File: src/rtl/elevator_pkg.sv
// Shared constants and helpers for the elevator request path.
// Floor masks and absolute-to-relative request mapping live here.
package elevator_pkg;

   localparam logic [1:0] POS_FLOOR     = 2'b00;
   localparam logic [1:0] POS_HALF_UP   = 2'b01;
   localparam logic [1:0] POS_HALF_DOWN = 2'b10;

   localparam logic [1:0] DIR_STOP = 2'b00;
   localparam logic [1:0] DIR_UP   = 2'b01;
   localparam logic [1:0] DIR_DOWN = 2'b10;

   localparam int NUM_FLOORS = 3;

   localparam int REL_HERE  = 0;
   localparam int REL_ABOVE = 1;
   localparam int REL_BELOW = 2;

   function automatic logic [NUM_FLOORS-1:0] floor_mask(input logic [1:0] floor);
      logic [NUM_FLOORS-1:0] mask;
      mask = '0;
      for (int g = 0; g < NUM_FLOORS; g++) begin
         if (g == int'(floor)) mask[g] = 1'b1;
      end
      return mask;
   endfunction

   // Bit REL_HERE = call at this floor, REL_ABOVE / REL_BELOW = any call beyond.
   function automatic logic [2:0] rel_map(input logic [NUM_FLOORS-1:0] pend,
                                          input logic [1:0] floor);
      logic [2:0] rel;
      rel = '0;
      for (int g = 0; g < NUM_FLOORS; g++) begin
         if (g == int'(floor))
            rel[REL_HERE] = rel[REL_HERE] | pend[g];
         else if (g > int'(floor))
            rel[REL_ABOVE] = rel[REL_ABOVE] | pend[g];
         else
            rel[REL_BELOW] = rel[REL_BELOW] | pend[g];
      end
      return rel;
   endfunction

endpackage

File: src/rtl/button_debouncer.sv
// One pushbutton: synchroniser chain, debounce counter and a one-cycle
// pulse on each debounced 0->1 transition.
module button_debouncer #(
   parameter int SYNC_STAGES     = 2,
   parameter int DEBOUNCE_CYCLES = 4
) (
   input  logic clk,
   input  logic reset_n,
   input  logic raw,
   output logic press
);

   localparam int CW = $clog2(DEBOUNCE_CYCLES + 1);

   logic [SYNC_STAGES-1:0] sync_q;
   logic                   sample;
   logic                   level;
   logic                   level_d;
   logic [CW-1:0]          count;

   assign sample = sync_q[SYNC_STAGES-1];

   always_ff @(posedge clk or negedge reset_n) begin
      if (!reset_n) begin
         sync_q  <= '0;
         level   <= 1'b0;
         level_d <= 1'b0;
         count   <= '0;
      end else begin
         sync_q  <= {sync_q[SYNC_STAGES-2:0], raw};
         level_d <= level;
         // The toggle happens on the edge that would make the count reach the limit.
         if (sample == level) begin
            count <= '0;
         end else if (count == CW'(DEBOUNCE_CYCLES - 1)) begin
            level <= ~level;
            count <= '0;
         end else begin
            count <= count + 1'b1;
         end
      end
   end

   assign press = level & ~level_d;

endmodule

File: src/rtl/elevator_request_register.sv
// Latches debounced hall/car calls per absolute floor, tracks the car floor
// and presents calls relative to the current floor.
module elevator_request_register
   import elevator_pkg::*;
#(
   parameter int SYNC_STAGES     = 2,
   parameter int DEBOUNCE_CYCLES = 4
) (
   input  logic       clk,
   input  logic       reset_n,
   input  logic [2:0] raw_up,
   input  logic [2:0] raw_down,
   input  logic [2:0] raw_in,
   input  logic [1:0] pos_cur,
   input  logic       open_cur,
   output logic [1:0] floor_cur,
   output logic [2:0] pend_up,
   output logic [2:0] pend_down,
   output logic [2:0] pend_in,
   output logic [2:0] button_up,
   output logic [2:0] button_down,
   output logic [2:0] button_in
);

   logic [2:0] press_up;
   logic [2:0] press_down;
   logic [2:0] press_in;
   logic [2:0] clear_mask;
   logic [1:0] pos_prev;
   logic       unused_bits;

   // No up button on the top floor and no down button on the ground floor.
   assign unused_bits   = raw_up[NUM_FLOORS-1] ^ raw_down[0];
   assign press_up[NUM_FLOORS-1] = 1'b0;
   assign press_down[0]          = 1'b0;

   for (genvar f = 0; f < NUM_FLOORS - 1; f++) begin : g_up
      button_debouncer #(.SYNC_STAGES(SYNC_STAGES), .DEBOUNCE_CYCLES(DEBOUNCE_CYCLES)) u_db (
         .clk(clk), .reset_n(reset_n), .raw(raw_up[f]), .press(press_up[f]));
   end

   for (genvar f = 1; f < NUM_FLOORS; f++) begin : g_down
      button_debouncer #(.SYNC_STAGES(SYNC_STAGES), .DEBOUNCE_CYCLES(DEBOUNCE_CYCLES)) u_db (
         .clk(clk), .reset_n(reset_n), .raw(raw_down[f]), .press(press_down[f]));
   end

   for (genvar f = 0; f < NUM_FLOORS; f++) begin : g_in
      button_debouncer #(.SYNC_STAGES(SYNC_STAGES), .DEBOUNCE_CYCLES(DEBOUNCE_CYCLES)) u_db (
         .clk(clk), .reset_n(reset_n), .raw(raw_in[f]), .press(press_in[f]));
   end

   always_comb begin
      clear_mask = '0;
      if (pos_cur == POS_FLOOR && open_cur) clear_mask = floor_mask(floor_cur);
   end

   // Clear is applied after set so a same-cycle press at the served floor is lost.
   always_ff @(posedge clk or negedge reset_n) begin
      if (!reset_n) begin
         pend_up   <= '0;
         pend_down <= '0;
         pend_in   <= '0;
      end else begin
         pend_up   <= (pend_up   | press_up)   & ~clear_mask;
         pend_down <= (pend_down | press_down) & ~clear_mask;
         pend_in   <= (pend_in   | press_in)   & ~clear_mask;
      end
   end

   always_ff @(posedge clk or negedge reset_n) begin
      if (!reset_n) begin
         pos_prev  <= POS_FLOOR;
         floor_cur <= 2'd0;
      end else begin
         pos_prev <= pos_cur;
         if (pos_cur == POS_FLOOR) begin
            if (pos_prev == POS_HALF_UP && floor_cur != 2'(NUM_FLOORS - 1))
               floor_cur <= floor_cur + 2'd1;
            else if (pos_prev == POS_HALF_DOWN && floor_cur != 2'd0)
               floor_cur <= floor_cur - 2'd1;
         end
      end
   end

   assign button_up   = rel_map(pend_up,   floor_cur);
   assign button_down = rel_map(pend_down, floor_cur);
   assign button_in   = rel_map(pend_in,   floor_cur);

endmodule

File: config.mk
export PLATFORM = asap7
export DESIGN_NAME = elevator_request_register
export DESIGN_NICKNAME = d
export VERILOG_FILES = /design/src/rtl/elevator_pkg.sv /design/src/rtl/button_debouncer.sv /design/src/rtl/elevator_request_register.sv
export SDC_FILE = /design/constraint.sdc
export NUM_CORES = 1
export LEC_CHECK = 0
export ABC_AREA = 1
export BUFFER_PORTS_ARGS = -buffer_cell BUFx2_ASAP7_75t_R
export CAP_MARGIN = 25
export CORE_AREA = 2 2 10.4 12.6
export CORNER = BC
export CTS_BUF_LIST = BUFx8_ASAP7_75t_R BUFx16f_ASAP7_75t_R
export CTS_CLUSTER_DIAMETER = 30
export DETAILED_ROUTE_END_ITERATION = 8
export DIE_AREA = 0 0 12.4 14.6
export PLACE_DENSITY = 0.63
export SKIP_CTS_REPAIR_TIMING = 1
export SLEW_MARGIN = 0
export SYNTH_ARGS = -nofsm -noshare
export SYNTH_HDL_FRONTEND = slang
export SYNTH_SLANG_ARGS = --single-unit
File: constraint.sdc
# times in ps, capacitances in fF
create_clock -name clk -period 210 [get_ports clk]
set_clock_uncertainty 15 [all_clocks]
set_input_delay 42 -clock clk [delete_from_list [all_inputs] [get_ports clk]]
set_output_delay 42 -clock clk [all_outputs]
set_load 1 [all_outputs]
* Yosys cells after proc, flatten, opt, wreduce, memory -nomap -nowiden
Cells that the tools add are included. W data, S select, Z words.
Word-level totals: word-level logic and storage cells 178, flip-flop bits (word level) 62
Operators by class: bitwise operators 50, reduce and logical (&&, ||, !) cells 15, equality and inequality tests 19, multiplexer cells 50, $add $sub $neg 9, $lt $le $gt $ge 2
Operator list (number):
- $mux W3 | 15
- $mux W1 | 27
- $add A3 B1 Y3 const B | 7
- $eq A3 B2 Y1 const B | 7
- $not A1 Y1 | 21
- $mux W2 | 8
- $reduce_and A2 Y1 | 8
- $or A1 B1 Y1 | 15
- $and A3 B3 Y3 | 3
- $and A1 B1 Y1 | 7
- $eq A1 B1 Y1 | 7
- $or A3 B3 Y3 | 2
- $eq A2 B2 Y1 const A | 2
- $logic_not A2 Y1 | 2
- $reduce_bool A2 Y1 | 2
- $logic_and A1 B1 Y1 | 3
- $not A3 Y3 | 1
- $or A3 B2 Y3 | 1
- $add A2 B1 Y2 const B | 1
- $eq A2 B1 Y1 const B | 1
- $eq A2 B2 Y1 const B | 1
- $gt A1 B2 Y1 const A | 1
- $gt A2 B2 Y1 const A | 1
- $ne A2 B2 Y1 const B | 1
- $sub A2 B1 Y2 const B | 1

* Depth between registers and ports, before layout
Gate-level depths: netlist of run 1.
depth after elaboration 8, mapped depth 7, depth with buffers taken out 6

* Hierarchy
A second synthesis of run 1 with hierarchy kept.
Second synthesis, totals: cells, all modules 262, area total of the unflattened synthesis 44.542 µm²
Modules (own cells, without submodules):
- button_debouncer | seq. area each 2.654 µm², area an instance 4.666 µm², cells an instance 25, instances 7
- elevator_request_register | seq. area each 4.928 µm², area an instance 11.883 µm², cells an instance 87, instances 1

* Worst setup path after synthesis of run 1
No wires, ideal clock.
path type reg-to-output, start reg floor_cur[0], end out button_down[0], path slack 27.5 ps, arrival 125.5 ps, stages on the path, launching flop included 4, path through DFFASRHQNx1 -> NAND2x2 -> NOR2x1 -> AO221x1
Between the ends: cells in the longest elaborated chain, start to end 6
RTL lines:
- from (decl) | RTL line elevator_request_register.sv:16 | output logic [1:0] floor_cur,
- from (signal assigned) | RTL line elevator_request_register.sv:78 | floor_cur <= floor_cur + 2'd1;
- from (signal assigned) | RTL line elevator_request_register.sv:80 | floor_cur <= floor_cur - 2'd1;
- $logic_not A2 Y1 | RTL line elevator_pkg.sv:34 | if (g == int'(floor))
- $mux W1 | RTL line elevator_pkg.sv:34
- $or A1 B1 Y1 | RTL line elevator_pkg.sv:35 | rel[REL_HERE] = rel[REL_HERE] | pend[g];
- $mux W1 | RTL line elevator_pkg.sv:34
- $or A1 B1 Y1 | RTL line elevator_pkg.sv:35
- $mux W1 (*) | RTL line elevator_pkg.sv:34
- to (decl) | RTL line elevator_request_register.sv:21 | output logic [2:0] button_down,
Mark *: on every way between the ends. The rest lies on a longest branch, timed or not.

* Worst setup path after layout of run 1
start reg floor_cur[0], end out button_up[0]
Between the ends: cells in the longest elaborated chain, start to end 6
RTL lines:
- $logic_not A2 Y1 | RTL line elevator_pkg.sv:34
- $mux W1 | RTL line elevator_pkg.sv:34
- $or A1 B1 Y1 | RTL line elevator_pkg.sv:35
- $mux W1 | RTL line elevator_pkg.sv:34
- $or A1 B1 Y1 | RTL line elevator_pkg.sv:35
- $mux W1 (*) | RTL line elevator_pkg.sv:34
- to (decl) | RTL line elevator_request_register.sv:20 | output logic [2:0] button_up,
Marked as above.

==> results of run 1 <==
## worst max-delay path by stage
| stage | startpoint | endpoint | slack [ps] | cells past startpoint |
|---|---|---|---|---|
| 2_1_floorplan | floor_cur[0] | button_down[0] | 27 | 3 |
| 3_3_place_gp | floor_cur[0] | button_down[0] | 18 | 4 |
| 3_5_place_dp | floor_cur[0] | button_down[0] | 19 | 4 |
| 4_1_cts | floor_cur[0] | button_down[0] | -25 | 4 |
| 5_1_grt | floor_cur[0] | button_up[0] | -28 | 4 |
| 6_report | floor_cur[0] | button_up[0] | -21 | 4 |
## sequential cells by signal, indices dropped and copies added, names as in the netlist, 3 cells and up
signal and flops:
g_down.u_db.count 6, g_down.u_db.sync_q 4, g_in.u_db.level 3, pend_down 3, g_in.u_db.sync_q 6, g_up.u_db.count 6
g_up.u_db.sync_q 4, pend_in 3, g_in.u_db.count 9, pend_up 3, g_in.u_db.level_d 3
## stage by stage
step	cell area, um^2	hold WS [ps]	TNS (ps)	std cells
after detailed placement	45.5	16.3	0	398
final	49.7	8.47	-155	438
after global placement	45.5	16.0	0	398
after floorplan	40.8	10.1	0	288
after CTS	47.6	-14.8	-193	413
after global routing	49.7	8.25	-215	438
## logic make-up after synthesis
group	share of synthesized area (%)
AO/OA/AOI/OAI	10.2
XOR/XNOR	3.40
buffers and inverters	6.08
flip-flops	61.6
other	0.115
AND/OR/NAND/NOR	18.6
## layout make-up
cell class | instances | area share [%]
tie | 62 | 5.46
clock buffer | 10 | 3.52
clock inverter | 5 | 0.646
timing repair buffer | 60 | 9.57
tap | 76 | 4.46
inverter | 43 | 4.14
multi-input combinational | 120 | 24.9
sequential | 62 | 47.3
## power groups by stage
stage / registers, W / logic (W) / clock network (W)
after global placement: 0.000661 / 0.000649 / 0
after global routing: 0.000661 / 0.000774 / 0.000407
final: 0.000652 / 0.000732 / 0.000384
after floorplan: 0.000658 / 0.000499 / 0
after detailed placement: 0.000664 / 0.000655 / 0
after CTS: 0.000656 / 0.000656 / 0.000392
## worst reg2reg max path, stage delays in order (launching register included)
cell	delay [ps]
DFFASRHQNx1	57
NAND2x2	28
BUFx3	19
NAND2x1	7
AOI21x1	15
NAND2x1	13
NAND2x2	11
## Yosys cell counts, types with 2 or more instances
cell type,instances,area share (%)
NOR2x2,2,0.76
OR2x2,6,1.4
NOR2x1,26,6.0
OAI21x1,2,0.61
AOI21x1,8,2.4
OA21x2,6,1.6
AND2x2,7,1.6
NAND2x1,17,3.9
DFFASRHQNx1,62,62
AND3x1,15,3.4
AO221x1,3,1.1
AO22x1,6,2.1
AO21x1,10,2.3
INVx1,40,4.6
XOR2x2,7,2.9
NAND2x2,2,0.76
## routing by layer
metal	vias to the layer above	routed length [um]
M1	901	-
M2	1254	244
M3	72	262
M4	16	45
M5	0	20
M6	0	0
M7	-	0
==> run metrics, run 1 <==
Port-buffer cells 31; M3 Resource Use GR 7.50%; Yosys reg bits 62; FF-to-FF End floor_cur[1]; total CTS buffers 9; delay-heaviest family, CP flip-flops; fin nets 372; Mapped Area 38.1 um^2; detailed placement HPWL 437 um; M2 GRT Util 9.03%; critical path's slowest cell DFFASRHQNx1; Peak supply drop 7040 uV; Place WS 18.6 ps; Final Setup Violations 9; final cycle utilization of the critical path 110%; RSZ-0062 raised after global routing yes; Final Util 58.2%; PwrDens 35600 nW/um^2; share of cells above drive strength 1 31.5%; Seq/Total Area, Yosys 61.6%; hold crit path type in2async; largest net degree at the start of global routing 25; Initial Util 44.7%; clk sinks 62; Max H-tree Level 3; CTS tree built; Synth Area per Inst 0.168 um^2; Detailed Routing Iterations Pass 1 2; IO Pins 34; Skew-Pair Late Insertion Delay 39 ps; Max transition margin 74.4%; crit-path max FO 6; global-route wire length before repair 955 um; r2r startpoint floor_cur[0]; DIE WIDTH 12.4 um; Final Hold Fails 0; Setup WS post-layout -20.6 ps; routability cong. 0.544; max-cap violation count 0; vias in the first global route 2097; Antenna Cells 0; Worst EP arrival 174 ps; Via Count 2243; CP peak stage delay 57 ps; clk buf depth 2; crit-path cells NAND2x2, NOR2x1, AO221x1, BUFx3; Reg2Reg Setup Slack 31 ps; Remaining Overflow, GRT 0; Leak 22.1 nW; Design Power 0.00177 W; clock root buffer BUFx8; DR iter-0 viols 42; Clock transition at path regs 11 ps; Clock Power Share 21.7%; Req. time, crit path 153 ps; Core Area 85.3 um^2; Syn. warnings 1; area of the multi-input gates 12.3 um^2; Synth async-reset ratio 100%; Top Usage Layer GRT M2; kind of critical path reg2out; Routed WL 572 um; startpoint types flop; failing checks negative setup slack; most frequent cells in the layout DFFASRHQNx1, TIEHIx1, BUFx2; Comb pwr share 41.4%; Setup crit end kind output pin; reg2reg path depth 6; DRC 0; count of pins over their slew limit 0; Net Sw Frac 33.5%; CP Buf/Inv Count 1; chip height 14.6 um; Overall Global Routing Usage 4.13%; highest clock rate 4340 MHz; sw power 0.000593 W; register area 23.5 um^2; Layout area overhead 30.2%; Power Internal 0.00118 W; Cells after Synth 227; fillers 479; Antenna Nets Post-Route 0; FP Rows 38; vias per inst 5.12; M4 usage 2.05%; ys flop type DFFASRHQNx1; status finished with violations; share of power burned in registers 36.9%; Worst-Margin Slew 81.9 ps; WL/cell 1.31 um; Distinct cells, synth 24; Die Area 181 um^2; Final Critical Period 231 ps
No activity file was read; power rests on OpenSTA's default activity.
==> run 2: changes to the inputs <==
Settings changed: CORE_AREA 2 2 10.4 12.6 to 2 2 10 12.1, DIE_AREA 0 0 12.4 14.6 to 0 0 12 14.1, HOLD_SLACK_MARGIN set to 12.0, PLACE_DENSITY 0.63 to 0.68.
==> run 2 against run 1 <==
Compared with the run above: the run still ends with negative setup slack unresolved; largest cell class unchanged; largest power group unchanged; critical path type unchanged; design area increased by 0.97%; critical path depth stayed put; combinational power decreased by 0.5%; register-to-register slack lost 4 ps; global-route usage grew 0.098 points.
==> run metrics, run 2 (synthesis gave the netlist of run 1 again) <==
DIE WIDTH 12 um; RSZ-0062 raised after global routing yes; Final Hold Fails 0; PwrDens 35300 nW/um^2; routability cong. 0.552; Largest register FFs 9; Remaining Overflow, GRT 0; DRC 0; Cell Area, Placed 45.2 um^2; Worst-Margin Slew 108 ps; register area 23.5 um^2; max-cap violation count 0; crit-path max FO 8; share of cells above drive strength 1 32.3%; Final Critical Period 232 ps; fin nets 381; top routing layer used M5; Routed M2 length 250 um; Layout area overhead 31.5%; Setup WS post-layout -22.4 ps; critical path's slowest cell DFFASRHQNx1; area of the multi-input gates 12.3 um^2; most frequent cells in the layout DFFASRHQNx1, TIEHIx1, BUFx2; Post-Layout Inst Area 50.1 um^2; clk sinks 62; Overall Global Routing Usage 4.23%; final cycle utilization of the critical path 111%; Leak 22.4 nW; Max H-tree Level 3; Setup crit end kind output pin; Routed WL 565 um; Antenna Nets Post-Route 0; clock root buffer BUFx8; M4 routed WL 50 um; Req. time, crit path 153 ps; clk buf depth 2; vias in the first global route 1933; total CTS buffers 9; Clock transition at path regs 12 ps; IO Pins 34; crit-path cells NAND2x2, NOR2x1, AO221x1, BUFx3; Final Util 65.0%; M3 wire len 250 um; largest net degree at the start of global routing 63; final setup TNS -157 ps; Final Setup Violations 9; hold crit path type reg2reg; status finished with violations; Peak supply drop 7280 uV; highest clock rate 4300 MHz; Initial Util 49.4%; Core Area 77.2 um^2; Antenna Cells 0; fillers 414; Top reg by flops g_in.u_db.count; Skew-Pair Late Insertion Delay 40 ps; FP Rows 36; chip height 14.1 um; failing checks negative setup slack; Hold WS 15.0 ps; global-route wire length before repair 932 um; Worst EP arrival 175 ps; vias per inst 5.19; CP peak stage delay 58 ps; detailed placement HPWL 417 um; Die Area 169 um^2; Max transition margin 66.3%; kind of critical path reg2out; Port-buffer cells 31; WL/cell 1.28 um; count of pins over their slew limit 0; DR iter-0 viols 70; Via Count 2301; CTS tree built; Detailed Routing Iterations Pass 1 2; startpoint types flop
-- run 2: changes by cell type in the layout (fill, tap and decap cells not counted), sizes merged --
cell / previous run / this run
BUF: 70 / 79
-- run 2: critical path: cells and delay by family (launching register included) --
family / cells / cell delay [ps]
and+or+nand+nor: 2 / 40
DFF: 1 / 58
AOI/OAI and AO/OA: 1 / 23
buffers and inverters: 1 / 14
-- run 2: per-stage QoR --
step | total power [W] | worst slack (ps) | instances
finish | 0.00177 | -22.4 | 443
global route | 0.00184 | -27.2 | 443
CTS | 0.00171 | -24.5 | 408
detailed placement | 0.00132 | 18.0 | 393
global placement | 0.00131 | 18.1 | 393
floorplan | 0.00116 | 27.5 | 288
-- run 2: final cells by class --
cell class,count,area share [%]
sequential,62,46.9
multi-input combinational,120,24.5
timing repair buffer,69,10.8
tie,62,5.41
tap,72,4.19
inverter,43,4.10
clock buffer,10,3.49
clock inverter,5,0.640
-- run 2: where the power goes --
part | internal, W | switching [W] | leakage, nW
clock | 0.000223 | 0.000162 | 1.72
sequential | 0.000563 | 0.0000923 | 7.08
combinational | 0.000388 | 0.000341 | 13.6
-- run 2: metal layers --
metal | vias up | GRT usage, %
M4 | 13 | 1.96
M2 | 1265 | 10.3
M5 | 0 | 1.47
M6 | 0 | 0
M7 | - | 0
M3 | 105 | 7.22
M1 | 918 | -
-- run 2: worst paths after layout --
check	startpoint	to	slack [ps]	cells after the start
min reg2reg	g_down[1].u_db.sync_q[0]	g_down[1].u_db.sync_q[1]	15	1
min in group asynchronous	reset_n	g_up[0].u_db.count[0]	22	4
max	floor_cur[0]	button_in[0]	-22	4
min	g_down[1].u_db.sync_q[0]	g_down[1].u_db.sync_q[1]	15	1
max in group asynchronous	reset_n	pend_up[2]	121	4
max reg2reg	floor_cur[0]	floor_cur[1]	27	6
==> run 3: changes to the inputs <==
Settings changed: CELL_PAD_IN_SITES_DETAIL_PLACEMENT set to 2, CELL_PAD_IN_SITES_GLOBAL_PLACEMENT set to 2, CORE_AREA 2 2 10 12.1 to 2 2 10.8 13.1, DIE_AREA 0 0 12 14.1 to 0 0 12.8 15.1, PLACE_DENSITY 0.68 to 0.77.
==> run 3 against run 2 <==
Compared with the run above: the flow still finishes with violations (negative setup slack); combinational power increased by 3.8%; register-to-register slack worse by 5 ps; first-iteration DRC count decreased by 53%; design area increased by 1.8%; setup slack better by 0.78 ps; wire length rose by 31%; critical path depth is 1 higher; final cell count up 2.7%; global-route usage increased by 0.22 points.
==> run metrics, run 3 (synthesis gave the netlist of run 1 again) <==
status finished with violations; failing checks negative setup slack; Final Setup Violations 9; DIE WIDTH 12.8 um; Leak 23.0 nW; WL/cell 1.62 um; share of cells above drive strength 1 33.3%; FF-to-FF End floor_cur[1]; Routed WL 739 um; Detailed Routing Iterations Pass 1 2; Core Area 94.5 um^2; Max transition margin 78.6%; Worst-Margin Slew 68.6 ps; M3 Resource Use GR 9.04%; Req. time, crit path 153 ps; fin nets 384; DR iter-0 viols 33; routability cong. 0.533; kind of critical path reg2out; critical path's slowest cell DFFASRHQNx1; FP Rows 40; startpoint types flop; Setup WS post-layout -21.7 ps; Final Critical Period 232 ps; Overall Global Routing Usage 4.46%; highest clock rate 4320 MHz; Peak supply drop 7460 uV; Antenna Cells 0; crit-path max FO 7; delay-heaviest family, CP flip-flops; max-cap violation count 0; Skew-Pair Late Insertion Delay 40 ps; Die Area 193 um^2; r2r startpoint floor_cur[1]; CTS tree built; Largest register FFs 9; global-route wire length before repair 1090 um; Max H-tree Level 3; Layout area overhead 33.8%; reg2reg path depth 8; DRC 0; PwrDens 36100 nW/um^2; IO Pins 34; vias per inst 5.19; Remaining Overflow, GRT 0; Port-buffer cells 31; hold crit path type in2async; Top Usage Layer GRT M3; CP peak stage delay 57 ps; RSZ-0062 raised after global routing yes; Via Count 2362; vias in the first global route 2263; chip height 15.1 um; Top reg by flops g_in.u_db.count; clk sinks 62; most frequent cells in the layout DFFASRHQNx1, TIEHIx1, BUFx2; M2 GRT Util 8.92%; Clock transition at path regs 11 ps; M4 usage 1.76%; crit-path cells BUFx6f, INVx8, AO21x1, AO22x1, BUFx3; Hold WS 13.7 ps; final cycle utilization of the critical path 110%; Initial Util 40.4%; Worst EP arrival 175 ps; count of pins over their slew limit 0; largest net degree at the start of global routing 28; CP Buf/Inv Count 3; final setup TNS -175 ps; clock root buffer BUFx8; detailed placement HPWL 520 um; Reg2Reg Setup Slack 22 ps; clk buf depth 2; Setup crit end kind output pin; total CTS buffers 9; Final Hold Fails 0; Antenna Nets Post-Route 0; fillers 668
[run 3: cell count changes in the layout (fill, tap and decap cells not counted)]
cell	previous run	this run
BUFx3	15	17
BUFx6f	2	3
BUFx8	10	12
NOR2x1	26	25
INVx3	2	1
NOR2x2	2	3
[run 3: layer usage]
metal | wire, um | vias to the layer above
M5 | 24 | 0
M6 | 0 | 0
M2 | 271 | 1360
M3 | 394 | 57
M4 | 50 | 19
M7 | 0 | -
M1 | - | 926
[run 3: how the worst max path moves through the flow]
stage	from	slack (ps)	to	cells after the start
final	floor_cur[1]	-22	button_up[2]	5
after global placement	floor_cur[1]	13	button_up[0]	5
after global routing	floor_cur[1]	-27	button_up[2]	5
after detailed placement	floor_cur[1]	12	button_down[0]	5
after CTS	floor_cur[1]	-31	button_down[0]	5
after floorplan	floor_cur[0]	27	button_down[0]	3
[run 3: layout make-up]
| class | count | area (um^2) | share of cell area (%) |
|---|---|---|---|
| tie cells | 62 | 2.71 | 5.31 |
| inverters | 43 | 2.06 | 4.03 |
| flip-flops and latches | 62 | 23.5 | 46.1 |
| repair buffers | 72 | 5.72 | 11.2 |
| multi-input cells | 120 | 12.4 | 24.2 |
| well taps | 80 | 2.33 | 4.57 |
| clock inverters | 4 | 0.248 | 0.486 |
| clock buffers | 12 | 2.10 | 4.11 |
[run 3: power breakdown]
part	leakage [nW]	internal, W	switching [W]
Clock	1.97	0.000263	0.000165
Sequential	7.08	0.000563	0.0000956
Combinational	13.9	0.000402	0.000354
Total	23.0	0.00123	0.000615
[run 3: worst min-delay path: stages]
cell	delay, ps
BUFx2	10
BUFx2	16
BUFx6f	20
[run 3: through the flow]
stage          instance area [um^2]  setup WS (ps)  total power, W  instances  utilization, %
6_report                       51.0          -21.7         0.00184        455            54.0
5_1_grt                        51.0          -27.4         0.00192        455            54.0
4_1_cts                        48.0          -30.7         0.00176        418            50.8
3_5_place_dp                   45.6           12.3         0.00133        402            48.3
3_3_place_gp                   45.6           13.2         0.00132        402            48.3
2_1_floorplan                  40.8           27.5         0.00116        288               -
